## config.mk

```make
export PLATFORM = asap7
export DESIGN_NAME = sysarr_ctrl
export DESIGN_NICKNAME = d
export VERILOG_FILES = /design/src/rtl/sysarr_ctrl.sv
export SDC_FILE = /design/constraint.sdc
export NUM_CORES = 1
export LEC_CHECK = 0
export BUFFER_PORTS_ARGS = -buffer_cell BUFx2_ASAP7_75t_R
export CAP_MARGIN = 30
export CORE_ASPECT_RATIO = 1.75
export CORE_UTILIZATION = 39
export CORNER = BC
export CTS_BUF_LIST = BUFx8_ASAP7_75t_R
export DETAILED_ROUTE_END_ITERATION = 10
export PLACE_DENSITY = 0.67
export SLEW_MARGIN = 25
export SYNTH_ARGS = -nofsm -noshare
export SYNTH_HDL_FRONTEND = slang
export SYNTH_SLANG_ARGS = --single-unit
```

## constraint.sdc

```tcl
# times in ps, capacitances in fF
create_clock -name clk -period 440 [get_ports clk]
set_input_delay 44 -clock clk [delete_from_list [all_inputs] [get_ports clk]]
set_output_delay 44 -clock clk [all_outputs]
set_load 1 [all_outputs]
```

## src/rtl/sysarr_ctrl.sv

```systemverilog
// sysarr_ctrl: loads a weight tile into the systolic array, then streams skewed activation vectors and drains.
module sysarr_ctrl #(
    parameter int width_height = 4,
    parameter int ADDR_W       = 8,
    parameter int CNT_W        = 8
) (
    input  logic                        clk,
    input  logic                        rst_n,
    input  logic                        start,
    input  logic                        cfg_wload,
    input  logic [ADDR_W-1:0]           cfg_wbase,
    input  logic [ADDR_W-1:0]           cfg_dbase,
    input  logic [CNT_W-1:0]            cfg_nvec,
    output logic                        w_ren,
    output logic [ADDR_W-1:0]           w_raddr,
    input  logic [16*width_height-1:0]  w_rdata,
    output logic                        d_ren,
    output logic [ADDR_W-1:0]           d_raddr,
    input  logic [8*width_height-1:0]   d_rdata,
    output logic [16*width_height-1:0]  win,
    output logic [width_height-1:0]     wwrite,
    output logic [8*width_height-1:0]   datain,
    output logic                        active,
    output logic                        busy,
    output logic                        done
);
    localparam int N  = width_height;
    localparam int CW = CNT_W + $clog2(N) + 2;

    typedef enum logic [2:0] {IDLE, WLOAD, STREAM, DRAIN, DONE} state_t;

    state_t            state, nxt;
    logic [CW-1:0]     cnt, stream_last;
    logic [ADDR_W-1:0] wbase_q, dbase_q;
    logic [CNT_W-1:0]  nvec_q;
    logic              wr_q, dv;
    logic [8*N-1:0]    vreg;

    assign stream_last = CW'(nvec_q) + CW'(N);

    always_comb begin
        nxt = state;
        case (state)
            IDLE:    if (start) nxt = cfg_wload ? WLOAD : (cfg_nvec != '0) ? STREAM : DONE;
            WLOAD:   if (cnt == CW'(N)) nxt = (nvec_q != '0) ? STREAM : DONE;
            STREAM:  if (cnt == stream_last) nxt = DRAIN;
            DRAIN:   if (cnt == CW'(2*N-1)) nxt = DONE;
            default: nxt = IDLE;
        endcase
    end

    // Highest weight row is fetched first so that row wbase lands in array row 0.
    assign w_ren   = state == WLOAD && cnt < CW'(N);
    assign w_raddr = w_ren ? wbase_q + ADDR_W'(N-1) - ADDR_W'(cnt) : '0;
    assign d_ren   = state == STREAM && cnt < CW'(nvec_q);
    assign d_raddr = d_ren ? dbase_q + ADDR_W'(cnt) : '0;
    assign active  = state == STREAM && cnt >= CW'(2) && cnt <= stream_last;
    assign busy    = state != IDLE;
    assign done    = state == DONE;
    assign wwrite  = {N{wr_q}};
    assign win     = wr_q ? w_rdata : '0;

    always_ff @(posedge clk or negedge rst_n) begin
        if (!rst_n) begin
            state   <= IDLE;
            cnt     <= '0;
            wbase_q <= '0;
            dbase_q <= '0;
            nvec_q  <= '0;
            wr_q    <= 1'b0;
            dv      <= 1'b0;
            vreg    <= '0;
        end else begin
            state <= nxt;
            cnt   <= (nxt != state) ? '0 : cnt + CW'(1);
            if (state == IDLE && start) begin
                wbase_q <= cfg_wbase;
                dbase_q <= cfg_dbase;
                nvec_q  <= cfg_nvec;
            end
            wr_q <= w_ren;
            dv   <= d_ren;
            vreg <= dv ? d_rdata : '0;
        end
    end

    assign datain[7:0] = vreg[7:0];

    // Lane i gets i extra register stages to form the diagonal input wavefront.
    for (genvar i = 1; i < N; i++) begin : g_skew
        logic [8*i-1:0] sr;
        if (i == 1) begin : g_one
            always_ff @(posedge clk or negedge rst_n)
                if (!rst_n) sr <= '0;
                else sr <= vreg[8*i +: 8];
        end else begin : g_many
            always_ff @(posedge clk or negedge rst_n)
                if (!rst_n) sr <= '0;
                else sr <= {sr[8*i-9:0], vreg[8*i +: 8]};
        end
        assign datain[8*i +: 8] = sr[8*i-1 -: 8];
    end
endmodule
```

### Word level (Yosys, flattened, before mapping)

Index checks and enable logic that the tools add are counted.

* output and inout port bits: 121
* register bits after elaboration: 121

* equality and inequality tests: 8
* muxes and demuxes: 13
* order comparisons: 4
* reductions and logical operators: 9
* $add $sub $neg: 5

Operators with widths (count)
* $mux 64: 1
* $mux 32: 1
* $eq 12x3->1 const B: 2
* $mux 3: 7
* $mux 8: 2
* $reduce_bool 8->1: 2
* $add 12x1->12 const B: 1
* $eq 12x9->1: 1
* $ge 12x2->1 const B: 1
* $le 12x9->1: 1
* $lt 12x3->1 const B: 1
* $lt 12x8->1: 1
* $mux 12: 1
* $pmux 3 s4: 1
* $add 8x3->9 const B: 1
* $add 8x2->8 const B: 1
* $add 8x8->8: 1
* $sub 8x8->8: 1
* $eq 3x2->1 const B: 2
* $logic_and 1x1->1: 5
* $eq 3x1->1 const B: 1
* $eq 3x3->1 const B: 1
* $logic_not 3->1: 1
* $ne 3x3->1: 1
* $reduce_bool 3->1: 1

### Longest topological paths before layout

Gate-level depths: netlist (run 1).

* word-level depth: 7
* depth in mapped cells: 10
* gate-level depth less buffers: 9

### Worst setup path after synthesis (run 1)

Ideal clock, no wire load.

* path type: reg2out
* start: register cnt[0]
* end: output port d_raddr[7]
* slack: 139.9 ps
* stages on the path, launching flop included: 11
* arrival time: 256.1 ps
* required time: 396.0 ps
* buffers on the path: 1
* path through: DFFASRHQNx1 -> BUFx2 -> OR2x2 -> FAx1 -> INVx1 -> MAJx2 -> MAJx2 -> MAJx2 -> AO221x1 -> NAND3x1 -> AND3x1

* longest elaborated chain between the ends: 3
* elaborated cells on any way between the ends: 4
* classes of those cells: add/sub: 1; order compare: 1; mux: 1; reduce/logical: 1

RTL lines
* start, declared: line 33 `logic [CW-1:0] cnt, stream_last;`
* start signal, assigned: line 75 `cnt <= (nxt != state) ? '0 : cnt + CW'(1);`
* $lt 12x8->1: line 55 `assign d_ren = state == STREAM && cnt < CW'(nvec_q);`
* $logic_and 1x1->1: line 55
* $mux 8 (*): line 56 `assign d_raddr = d_ren ? dbase_q + ADDR_W'(cnt) : '0;`
* end, declared: line 18 `output logic [ADDR_W-1:0] d_raddr,`

Mark *: on every way between the ends. The rest lies on a longest branch, timed or not.

### Worst setup path in the final report (run 1)

Same ends and word-level chain as after synthesis.

==> results.md, run 1 <==
- R2r worst-path depth: 7
- Top cells by area, synth: DFFASRHQNx1, AND2x2, INVx1, BUFx2, XNOR2x2
- Post-CTS sizing: 0
- Routability Congestion: 0.5746
- Number of top-level pins: around 250
- CP max FO: 13
- First-pass DRT Iterations: 4
- Worst min-delay path category: primary input to async pin
- CTS tree: done
- Max cap viols: 0
- Final WL: 2029 um
- Pin count of the biggest net entering global routing: 69
- Max IR drop VDD: roughly 0.0032 V
- Deepest clock path buffer count: 2
- Number of global-route vias before repair: 6,127
- Crit share post-route: 0.8732
- Rows: 76
- Most used flip-flop cell after synthesis: DFFASRHQNx1
- CP Launch Type: flop
- Total power per unit cell area: 17,090 nW/um^2
- DRT antenna net count: 0
- CTS Sinks: roughly 120
- Area share of the largest cell type after synthesis: 0.4809
- DR DRC count: 0
- Root buf cell: BUFx8
- Fin crit period: 384.2 ps
- Top delay family on crit path: adder cells
- Setup WS post-layout: 55.78 ps
- Asr flop ratio synth: 1.000
- Synth Area per Inst: 0.1450 sq um
- Die Wd: 13.82 um
- Distinct cell type count after synthesis: 42
- Crit Path Class: flop to primary output
- Starting DRC count in detailed routing: 158
- Layout Skew: roughly 3.3 ps
- Die Ht: 22.69 um
- Routed length on M2: around 630 um
- Tot GR Track Use: 0.07990
- Crit path DAT: 340 ps
- Cells after Synth: 658
- Slowest-stage cell, CP: DFFASRHQNx1
- Max-slew headroom: 0.5077
- Synth Register Bits: 121
- Fin nets: 1,111
- First-pass GRT wire length: 3141 um
- Layout cell share with drive strength beyond 1: 0.4980
- Final setup viols: 0
- Fin. Hold Viols: 0
- Overflow after GRT: 0
- CP Cell Sequence: OR2x2, FAx1, INVx1, MAJx2, MAJx2, MAJx2, AO221x1, NAND3x1, AND3x1, BUFx2
- F_max: 2.603 GHz
- Setup_tns: 0 ps
- CP dominant cell by count: MAJx2
- Fillers: roughly 1,300
- Least-Margin Pin Slew: about 160 ps
- Die area: 313.6 sq um
- # Post-CTS Setup Buffers: 0
- Outcome: finished, final reports clean
- Count leader, synth: AND2x2
- Post-synth top area cell: DFFASRHQNx1
- Vias/cell: 5.600
- CORE AREA: 241.6 sq um
- Post-DP HPWL: 1644 um
- Area Growth Syn to Fin: 28.74%
- Clk slew on worst S/H paths: 12 ps
- CP peak stage delay: between 70 and 80 ps
- # H-tree levels: 4
- Layout Cells excl Fill: roughly 1,100
- Initial core utilization: 0.3949
- Cell area after synthesis: ~95 sq um
- Crit path required time: 396 ps
- Placed cell count: 1,117
- CTS hold repair buffers: 0
- CTS Buf Count: 17
- Pre-CTS setup slack: 108.9 ps
- Worst hold slack: 2.444 ps
- Post-synthesis sequential area ratio: 0.4809
- Antenna diode count: 0
- CP Depth: 10
- Buf/Inv on CP: 2
- Port bufs: 244
- Synth warn: 1
- Leakage: around 63 nW
- Pins over their slew limit: 0
- Worst skew pair latency: 48 ps
- Vias: 6,429
- Synth top cells by count: AND2x2, DFFASRHQNx1, INVx1
- Critical path endpoint category: primary output
- M4 routed wirelength: 287 um
- Routed length on M3: ~1000 um
- Total power: 2.099 mW
- RSZ-0062 raised after global routing: false
- Routed wire per std cell: between 1.5 and 2 um
==> worst paths after layout <==
| path | slack (ps) | end | startpoint |
|---|---|---|---|
| min in group clk | 7 | vreg[16] | d_rdata[16] |
| min reg2reg | 29 | g_skew[3].sr[5] | vreg[29] |
| min | 2 | g_skew[3].sr[18] | rst_n |
| max | 56 | d_raddr[7] | cnt[0] |
| max in group asynchronous | 352 | dv | rst_n |
| max reg2reg | 132 | cnt[11] | cnt[2] |
==> layer usage <==
metal / track usage / part of all wire / vias to the layer above
M1: - / - / 2546
M2: 0.1403 / 0.31 / 3391
M3: 0.1714 / 0.50 / 412
M4: 0.04789 / 0.14 / 76
M5: 0.03199 / 0.046 / 4
M6: 0 / 0 / 0
M7: 0 / 0 / -
==> cells in the final DEF (no fill, tap or decap), types with 6 or more instances in the layout <==
cell type	n
AO211x2	6
BUFx8	19
XOR2x2	15
TIEHIx1	121
AND2x2	125
OR2x2	8
XNOR2x2	20
OR3x1	11
MAJx2	9
OR4x1	8
INVx1	118
AO21x1	36
NAND2x1	15
BUFx2	243
OA21x2	13
DFFASRHQNx1	121
NOR2x1	18
AND3x1	13
==> kinds of logic after synthesis <==
| kind of cell | synth area share |
|---|---|
| simple gates | 0.2313 |
| buf+inv | 0.1052 |
| flops | 0.4809 |
| compound gates | 0.1046 |
| xor+xnor | 0.05885 |
| fa+ha+maj | 0.01880 |
| other cells | 0.0004586 |
==> area by class of cell <==
class,count,area [sq um],share of cell area
timing repair buffer,249,18.47,0.1504
sequential,121,45.87,0.3735
clock buffer,19,3.324,0.02707
inverter,115,5.030,0.04096
tap,152,4.432,0.03610
multi-input combinational,359,39.44,0.3212
tie,121,5.293,0.04310
clock inverter,12,0.9331,0.007599
==> where the power goes <==
group | total, mW | switching (mW) | internal, mW
clock network | 0.380 | 0.172 | 0.208
logic | 1.09 | 0.475 | 0.613
registers | 0.631 | 0.123 | 0.508
total | 2.10 | 0.769 | 1.33
==> state kept, by name, summed over array words and instances (netlist names) <==
name       cells
dbase_q        8
g_skew.sr     48
nvec_q         8
dv             1
wr_q           1
vreg          32
cnt           12
state          3
wbase_q        8
==> worst register-to-register path, stage by stage (launching register included) <==
cell         delay [ps]
DFFASRHQNx1          78
OR3x1                49
OR3x1                36
OR4x1                40
OR3x1                31
OR2x2                23
XOR2x2               25
AND2x4               13
==> stage by stage <==
stage / util / instance area [sq um]
after floorplan: - / 100.6
after global placement: 0.4894 / 118.2
after detailed placement: 0.4907 / 118.5
after CTS: 0.5083 / 122.8
after global routing: 0.5083 / 122.8
final: 0.5083 / 122.8
Power figures use the tool's default switching activity.
==> inputs of run 2 (changes only) <==
--- a/config.mk
+++ b/config.mk
@@ -5,6 +5,7 @@
 export SDC_FILE = /design/constraint.sdc
 export NUM_CORES = 1
 export LEC_CHECK = 0
+export ABC_AREA = 1
 export BUFFER_PORTS_ARGS = -buffer_cell BUFx2_ASAP7_75t_R
 export CAP_MARGIN = 30
 export CORE_ASPECT_RATIO = 1.75
==> results.md, run 2 <==
- Outcome: finished, final reports clean
- Switching power: 844.5 uW (+9.8%)
- Synth Register Bits: 121 (unchanged)
- Reg-to-reg startpoint: nvec_q[2]
- Die area: 317.0 sq um (+1.1%)
- First-pass GRT wire length: 3306 um (+5.3%)
- Post-synth top area cell: DFFASRHQNx1
- Synth top cells by count: INVx1, DFFASRHQNx1, AND2x2
- Initial core utilization: 0.3980 (+0.003124)
- Least-Margin Pin Slew: 170.6 ps (+13.12 ps)
- CP max FO: 5 (-8)
- Setup_tns: 0 ps (unchanged)
- Most frequent cells in the layout: BUFx2, INVx1, DFFASRHQNx1, TIEHIx1, AND2x2
- Setup WS post-layout: 81.64 ps (+25.86 ps)
- CTS Buf Count: 17 (unchanged)
- Area share of the largest cell type after synthesis: 0.4749 (-0.005953)
- Capture point of the worst reg-to-reg path: cnt[11]
- Asr flop ratio synth: 1.000 (unchanged)
- # H-tree levels: 4 (unchanged)
- First-pass DRT Iterations: 3 (-1)
- Vias: 6,597 (+2.6%)
- R2r setup slk: 128 ps (-4 ps)
- Worst Hold Depth: 3
- Total power per unit cell area: 16,290 nW/um^2 (-4.7%)
- F_max: 2.790 GHz (+7.2%)
- Port bufs: 244 (unchanged)
- Worst skew pair latency: 48 ps (about the same)
- Min-delay src: d_rdata[3]
- Final WL: 2168 um (+6.9%)
- CTS Sinks: 121 (unchanged)
- Overflow after GRT: 0 (unchanged)
- Final setup viols: 0 (unchanged)
- Top cells by area, synth: DFFASRHQNx1, AND2x2, INVx1, NOR2x1, XOR2x2
- CTS tree: done
- Pins over their slew limit: 0 (unchanged)
- RSZ-0062 raised after global routing: false
- Root buf cell: BUFx8
- Routability Congestion: 0.6070 (+5.6%)
- Clk slew on worst S/H paths: 13 ps (about the same)
- Cells after Synth: 715 (+8.7%)
- Rows: 76 (unchanged)
- Synth Area per Inst: 0.1351 sq um (-6.8%)
- Layout Cells excl Fill: 1,215 (+5.8%)
- Post-DP HPWL: 1775 um (+8.0%)
- Top flop regs: g_skew.sr x48, vreg x32, cnt x12
- Commonest non-fill, non-tap cell in the layout: BUFx2
- R2r worst-path depth: 9 (+2)
- Post-synthesis sequential area ratio: 0.4749 (-0.005953)
- Leakage: 61.89 nW (-1.7%)
- Endpoint, Worst Hold: vreg[3]
- Starting DRC count in detailed routing: 199 (+26%)
- Fin. Hold Viols: 0 (unchanged)
- Register area: 45.87 sq um (unchanged)
- Max IR drop VDD: 0.004632 V (+43%)
- Crit Path Class: flop to primary output
- Crit path required time: 396 ps (about the same)
- Sw Ratio: 0.4109 (+0.04435)
- CORE AREA: 242.7 sq um (+0.46%)
- Layout Skew: 3.057 ps (-0.2231 ps)
- Routed wire per std cell: 1.784 um (+0.96%)
- Antenna diode count: 0 (unchanged)
- Crit path DAT: 314 ps (-26 ps)
- Fin nets: 1,177 (+5.9%)
- DRT antenna net count: 0 (unchanged)
- CP Launch Type: flop
- Cell area after synthesis: 96.58 sq um (+1.3%)
- Max cap viols: 0 (unchanged)
- Worst min-delay path category: primary input to flop
- Largest Register: g_skew.sr
- Internal power: 1.210 mW (-8.9%)
- Most used flip-flop cell after synthesis: DFFASRHQNx1
- Crit share post-route: 0.8145 (-0.05877)
- Number of top-level pins: 245 (unchanged)
- Number of global-route vias before repair: 6,204 (+1.3%)
- Count leader, synth: INVx1
- DR DRC count: 0 (unchanged)
- Util after Layout: 0.5199 (+0.01162)
- Fin crit period: 358.4 ps (-25.86 ps)
- Fillers: 1,284 (+2.5%)
- Synth warn: 1 (unchanged)
- Pre-CTS setup slack: 133.4 ps (+24.50 ps)
- Area Growth Syn to Fin: 30.65%
- Pin count of the biggest net entering global routing: 122 (+77%)
- Vias/cell: 5.430 (-3.0%)
- Max-slew headroom: 0.4668 (-0.04098)
- Deepest clock path buffer count: 2 (unchanged)
- Clock power frac: 0.196 (+0.015)
- Die Ht: 22.82 um (+0.57%)
- Distinct cell type count after synthesis: 39 (-7.1%)
- Max reg flops: 48 (unchanged)
- Gate power share: 0.521 (+0.003)
- Register share of total power: 0.283 (-0.018)
- Die Wd: 13.90 um (+0.54%)
- Critical path endpoint category: primary output
- Post-CTS sizing: 0 (unchanged)
- Tot GR Track Use: 0.08461 (+0.004712)
- Layout cell share with drive strength beyond 1: 0.4036 (-0.09442)
- Multi-input gate area: 39.12 sq um (-0.81%)
- Placed cell count: 1,180 (+5.6%)
[run 2: changes by cell type after synthesis, sizes merged, moves of 10 or more]
cell,before,now
XOR2,15,30
AND2,130,83
NOR2,18,87
OAI21,5,16
INV,115,163
OR3,11,1
XNOR2,20,7
AND3,18,33
NAND2,15,33
[run 2: metrics by stage]
stage	cell area [sq um]	total power, mW	hold slack, ps
3_5_place_dp	120.1	1.661	31.05
5_1_grt	126.2	2.132	0.8653
4_1_cts	125.5	2.067	0.5363
2_1_floorplan	101.8	1.457	27.10
6_report	126.2	2.055	4.093
3_3_place_gp	120.1	1.657	30.85
[run 2: worst max path at each step]
| stage | startpoint | to | slack (ps) | cells after the start |
|---|---|---|---|---|
| after CTS | cnt[0] | d_raddr[7] | 78 | 11 |
| after global routing | cnt[0] | d_raddr[7] | 66 | 11 |
| after floorplan | cnt[0] | d_raddr[7] | 165 | 10 |
| final | cnt[0] | d_raddr[7] | 82 | 11 |
| after global placement | cnt[0] | d_raddr[7] | 136 | 11 |
| after detailed placement | cnt[0] | d_raddr[7] | 133 | 11 |
[run 2: layer usage]
layer	vias up	track usage	wire, um
M7	-	0	0
M5	0	0.03248	88
M1	2624	-	-
M3	420	0.1910	1174
M2	3474	0.1429	630
M6	0	0	0
M4	79	0.04524	274
[run 2: cells by family after synthesis]
family,synth area share
DFF,0.4749
xor gates and xnor gates,0.06175
buffers and inverters,0.1196
AOI/OAI and AO/OA,0.08197
and+or+nand+nor,0.2523
other,0.0004529
adders and majority gates,0.009058
[run 2: area by class of cell]
type	instances	area share
multi-input combinational	375	0.3100
tap	152	0.03513
inverter	163	0.05685
clock inverter	14	0.01756
clock buffer	18	0.02496
sequential	121	0.3635
timing repair buffer	251	0.1500
tie	121	0.04195
[run 2: critical path, cell delays in order, from the launching register on]
cell and delay [ps]:
DFFASRHQNx1 56, INVx1 30, NAND2x1 16, FAx1 37
AOI22x1 20, AOI22x1 18, AO21x1 22, AOI21x1 14
OAI21x1 16, OAI21x1 10, AOI21x1 11, BUFx2 15
[run 2: power groups by stage]
stage               Sequential (mW)  Clock (mW)  Combinational (mW)
floorplan                     0.551           0               0.906
global placement              0.588           0                1.07
detailed placement            0.588           0                1.07
CTS                           0.581       0.410                1.08
global route                  0.588       0.424                1.12
finish                        0.581       0.403                1.07
[run 2: what timing repair did]
item | 4_1_cts | 5_1_grt
hold endpoints to repair | 0 | 4
setup buffers | 0 | 0
hold buffers | 0 | 1
==> inputs of run 3 (changes only) <==
--- a/config.mk
+++ b/config.mk
@@ -5,7 +5,7 @@
 export SDC_FILE = /design/constraint.sdc
 export NUM_CORES = 1
 export LEC_CHECK = 0
-export ABC_AREA = 1
+export ABC_AREA = 0
 export BUFFER_PORTS_ARGS = -buffer_cell BUFx2_ASAP7_75t_R
 export CAP_MARGIN = 30
 export CORE_ASPECT_RATIO = 1.75
@@ -13,7 +13,7 @@
 export CORNER = BC
 export CTS_BUF_LIST = BUFx8_ASAP7_75t_R
 export DETAILED_ROUTE_END_ITERATION = 10
-export PLACE_DENSITY = 0.67
+export PLACE_DENSITY = 0.69
 export SLEW_MARGIN = 25
 export SYNTH_ARGS = -nofsm -noshare
 export SYNTH_HDL_FRONTEND = slang
==> constraint.sdc (replaced) <==
# times in ps, capacitances in fF
create_clock -name clk -period 290 [get_ports clk]
set_input_delay 29 -clock clk [delete_from_list [all_inputs] [get_ports clk]]
set_output_delay 29 -clock clk [all_outputs]
set_load 1 [all_outputs]
==> results.md, run 3 (same netlist as run 1, synthesis figures left out) <==
- # H-tree levels: 4 (unchanged)
- CORE AREA: 241.6 sq um (-0.46%)
- Number of top-level pins: 245 (unchanged)
- Root buf cell: BUFx8
- Routability Congestion: 0.5970 (-1.6%)
- DR DRC count: 0 (unchanged)
- CP max FO: 3 (-2)
- Outcome: finished with violations
- Clock power frac: 0.172 (-0.024)
- Switching power: 1.230 mW (+46%)
- Max IR drop VDD: 0.006468 V (+40%)
- Crit path required time: 261 ps (-135 ps)
- Crit share post-route: 1.094
- RSZ-0062 raised after global routing: true
- Final setup viols: 11 (+11)
- Die Ht: 22.69 um (-0.57%)
- Register area: 45.87 sq um (unchanged)
- Rows: 76 (unchanged)
- Leakage: 70.64 nW (+14%)
- Sw Ratio: 0.3627 (-0.04826)
- CP Launch Type: flop
- Starting DRC count in detailed routing: 146 (-27%)
- Port bufs: 244 (unchanged)
- Worst min-delay path category: primary input to async pin
- Total power: 3.393 mW (+65%)
- CTS Buf Count: 17 (unchanged)
- Worst hold slack: -1.239 ps (-5.332 ps)
- Crit Path Class: flop to primary output
- Fin. Hold Viols: 2 (+2)
- Capture point of the worst reg-to-reg path: cnt[11]
- CTS tree: done
- Post-DP HPWL: 1705 um (-4.0%)
- Clk slew on worst S/H paths: 12 ps (about the same)
- R2r setup slk: 7 ps (-120 ps)
- Final WL: 2147 um (-0.97%)
- Area Growth Syn to Fin: 37.65%
- Total power per unit cell area: 25,840 nW/um^2 (+59%)
- First-pass GRT wire length: 3319 um (+0.39%)
- Gate power share: 0.565 (+0.044)
- End of the critical path: d_raddr[7]
- Layout Skew: 4.179 ps (+1.122 ps)
- Deepest clock path buffer count: 2 (unchanged)
- Die Wd: 13.82 um (-0.53%)
- F_max: 3.151 GHz
- Top flop regs: g_skew.sr x48, vreg x32, cnt x12
- Commonest non-fill, non-tap cell in the layout: BUFx2
- Layout cell share with drive strength beyond 1: 0.5490 (+0.1455)
- Violated checks: negative hold slack, negative setup slack
- First-pass DRT Iterations: 4 (+1)
- Register share of total power: 0.264 (-0.019)
- Fin nets: 1,205 (+2.4%)
- Worst skew pair latency: 48 ps (about the same)
- Pin count of the biggest net entering global routing: 69 (-43%)
- Tot GR Track Use: 0.08388 (-0.0007303)
- Fillers: 1,306 (+1.7%)
- Internal power: 2.162 mW (+79%)
- CP Launch Point: dbase_q[0]
- Reg-to-reg startpoint: cnt[1]
- Number of global-route vias before repair: 6,587 (+6.2%)
- Max-slew headroom: 0.5148 (+0.04802)
- Max cap viols: 0 (unchanged)
- Overflow after GRT: 0 (unchanged)
- Vias: 6,866 (+4.1%)
- Multi-input gate area: 39.82 sq um (+1.8%)
- Least-Margin Pin Slew: 155.3 ps (-15.37 ps)
- Setup WS post-layout: -27.34 ps (-109.0 ps)
- Most frequent cells in the layout: BUFx2, AND2x2, DFFASRHQNx1, TIEHIx1, INVx1
- Routed wire per std cell: 1.727 um (-3.2%)
- Max reg flops: 48 (unchanged)
- Largest Register: g_skew.sr
- Crit path DAT: 288 ps (-26 ps)
- Pins over their slew limit: 0 (unchanged)
- Fin crit period: 317.3 ps
- R2r worst-path depth: 9 (unchanged)
- DRT antenna net count: 0 (unchanged)
- Die area: 313.6 sq um (-1.1%)
- Initial core utilization: 0.3949 (-0.003124)
- Critical path endpoint category: primary output
- Vias/cell: 5.524 (+1.7%)
- Antenna diode count: 0 (unchanged)
- CTS Sinks: 121 (unchanged)
==> run 3: final cells by class <==
class                           count  area share
Sequential cell                   121      0.3494
Multi-Input combinational cell    359      0.3033
Timing Repair Buffer              343      0.1999
Tie cell                          121     0.04031
Inverter                          115     0.03876
Tap cell                          152     0.03376
Clock buffer                       18     0.02399
Clock inverter                     14     0.01066
==> run 3: worst max-delay path: stages (launching register included) <==
cell and delay (ps):
DFFASRHQNx1 44, OR2x2 22, FAx1 24, INVx1 12, MAJx2 22, MAJx2 22
MAJx2 23, AO221x1 28, NAND3x1 11, AND3x1 20, BUFx3 14
==> run 3: metrics by stage <==
step,std cells,setup TNS [ps],util,worst slack [ps],cell area (sq um)
3_3_place_gp,1138,0,0.4978,13.68,120.3
3_5_place_dp,1138,0,0.4978,11.08,120.3
4_1_cts,1235,-144.3,0.5390,-31.52,130.2
5_1_grt,1243,-212.1,0.5435,-35.26,131.3
2_1_floorplan,778,0,-,4.864,100.6
6_report,1243,-115.7,0.5435,-27.34,131.3
==> run 3: how the worst min path moves through the flow <==
stage / cells past startpoint / slack, ps / end / startpoint
global route: 2 / 0.8 / vreg[5] / rst_n
finish: 2 / -1 / vreg[5] / rst_n
detailed placement: 1 / 31 / g_skew[3].sr[4] / vreg[28]
global placement: 1 / 31 / g_skew[2].sr[6] / vreg[22]
CTS: 3 / 1 / state[2] / cfg_wload
floorplan: 0 / 12 / cnt[0] / rst_n
==> run 3: power groups by stage <==
stage | registers, mW | clock network (mW) | logic (mW)
floorplan | 0.875 | 0 | 1.46
global placement | 0.915 | 0 | 1.75
detailed placement | 0.917 | 0 | 1.76
CTS | 0.896 | 0.591 | 1.88
global route | 0.905 | 0.611 | 2.01
finish | 0.895 | 0.582 | 1.92
==> run 3: per-layer routing <==
layer	wire [um]	up-vias	track usage
M3	1052	430	0.1768
M1	-	2735	-
M6	0	0	0
M5	105	0	0.03460
M7	0	-	0
M4	285	72	0.04839
M2	703	3629	0.1521
==> run 3: timing repair <==
item | in CTS | in global routing
setup buffers | 17 | 8
endpoints found under the setup margin | 13 | 14
gates resized for setup | 19 | 7
pin swaps | 13 | 11
endpoints found under the hold margin | 58 | 0
hold buffers | 48 | 0
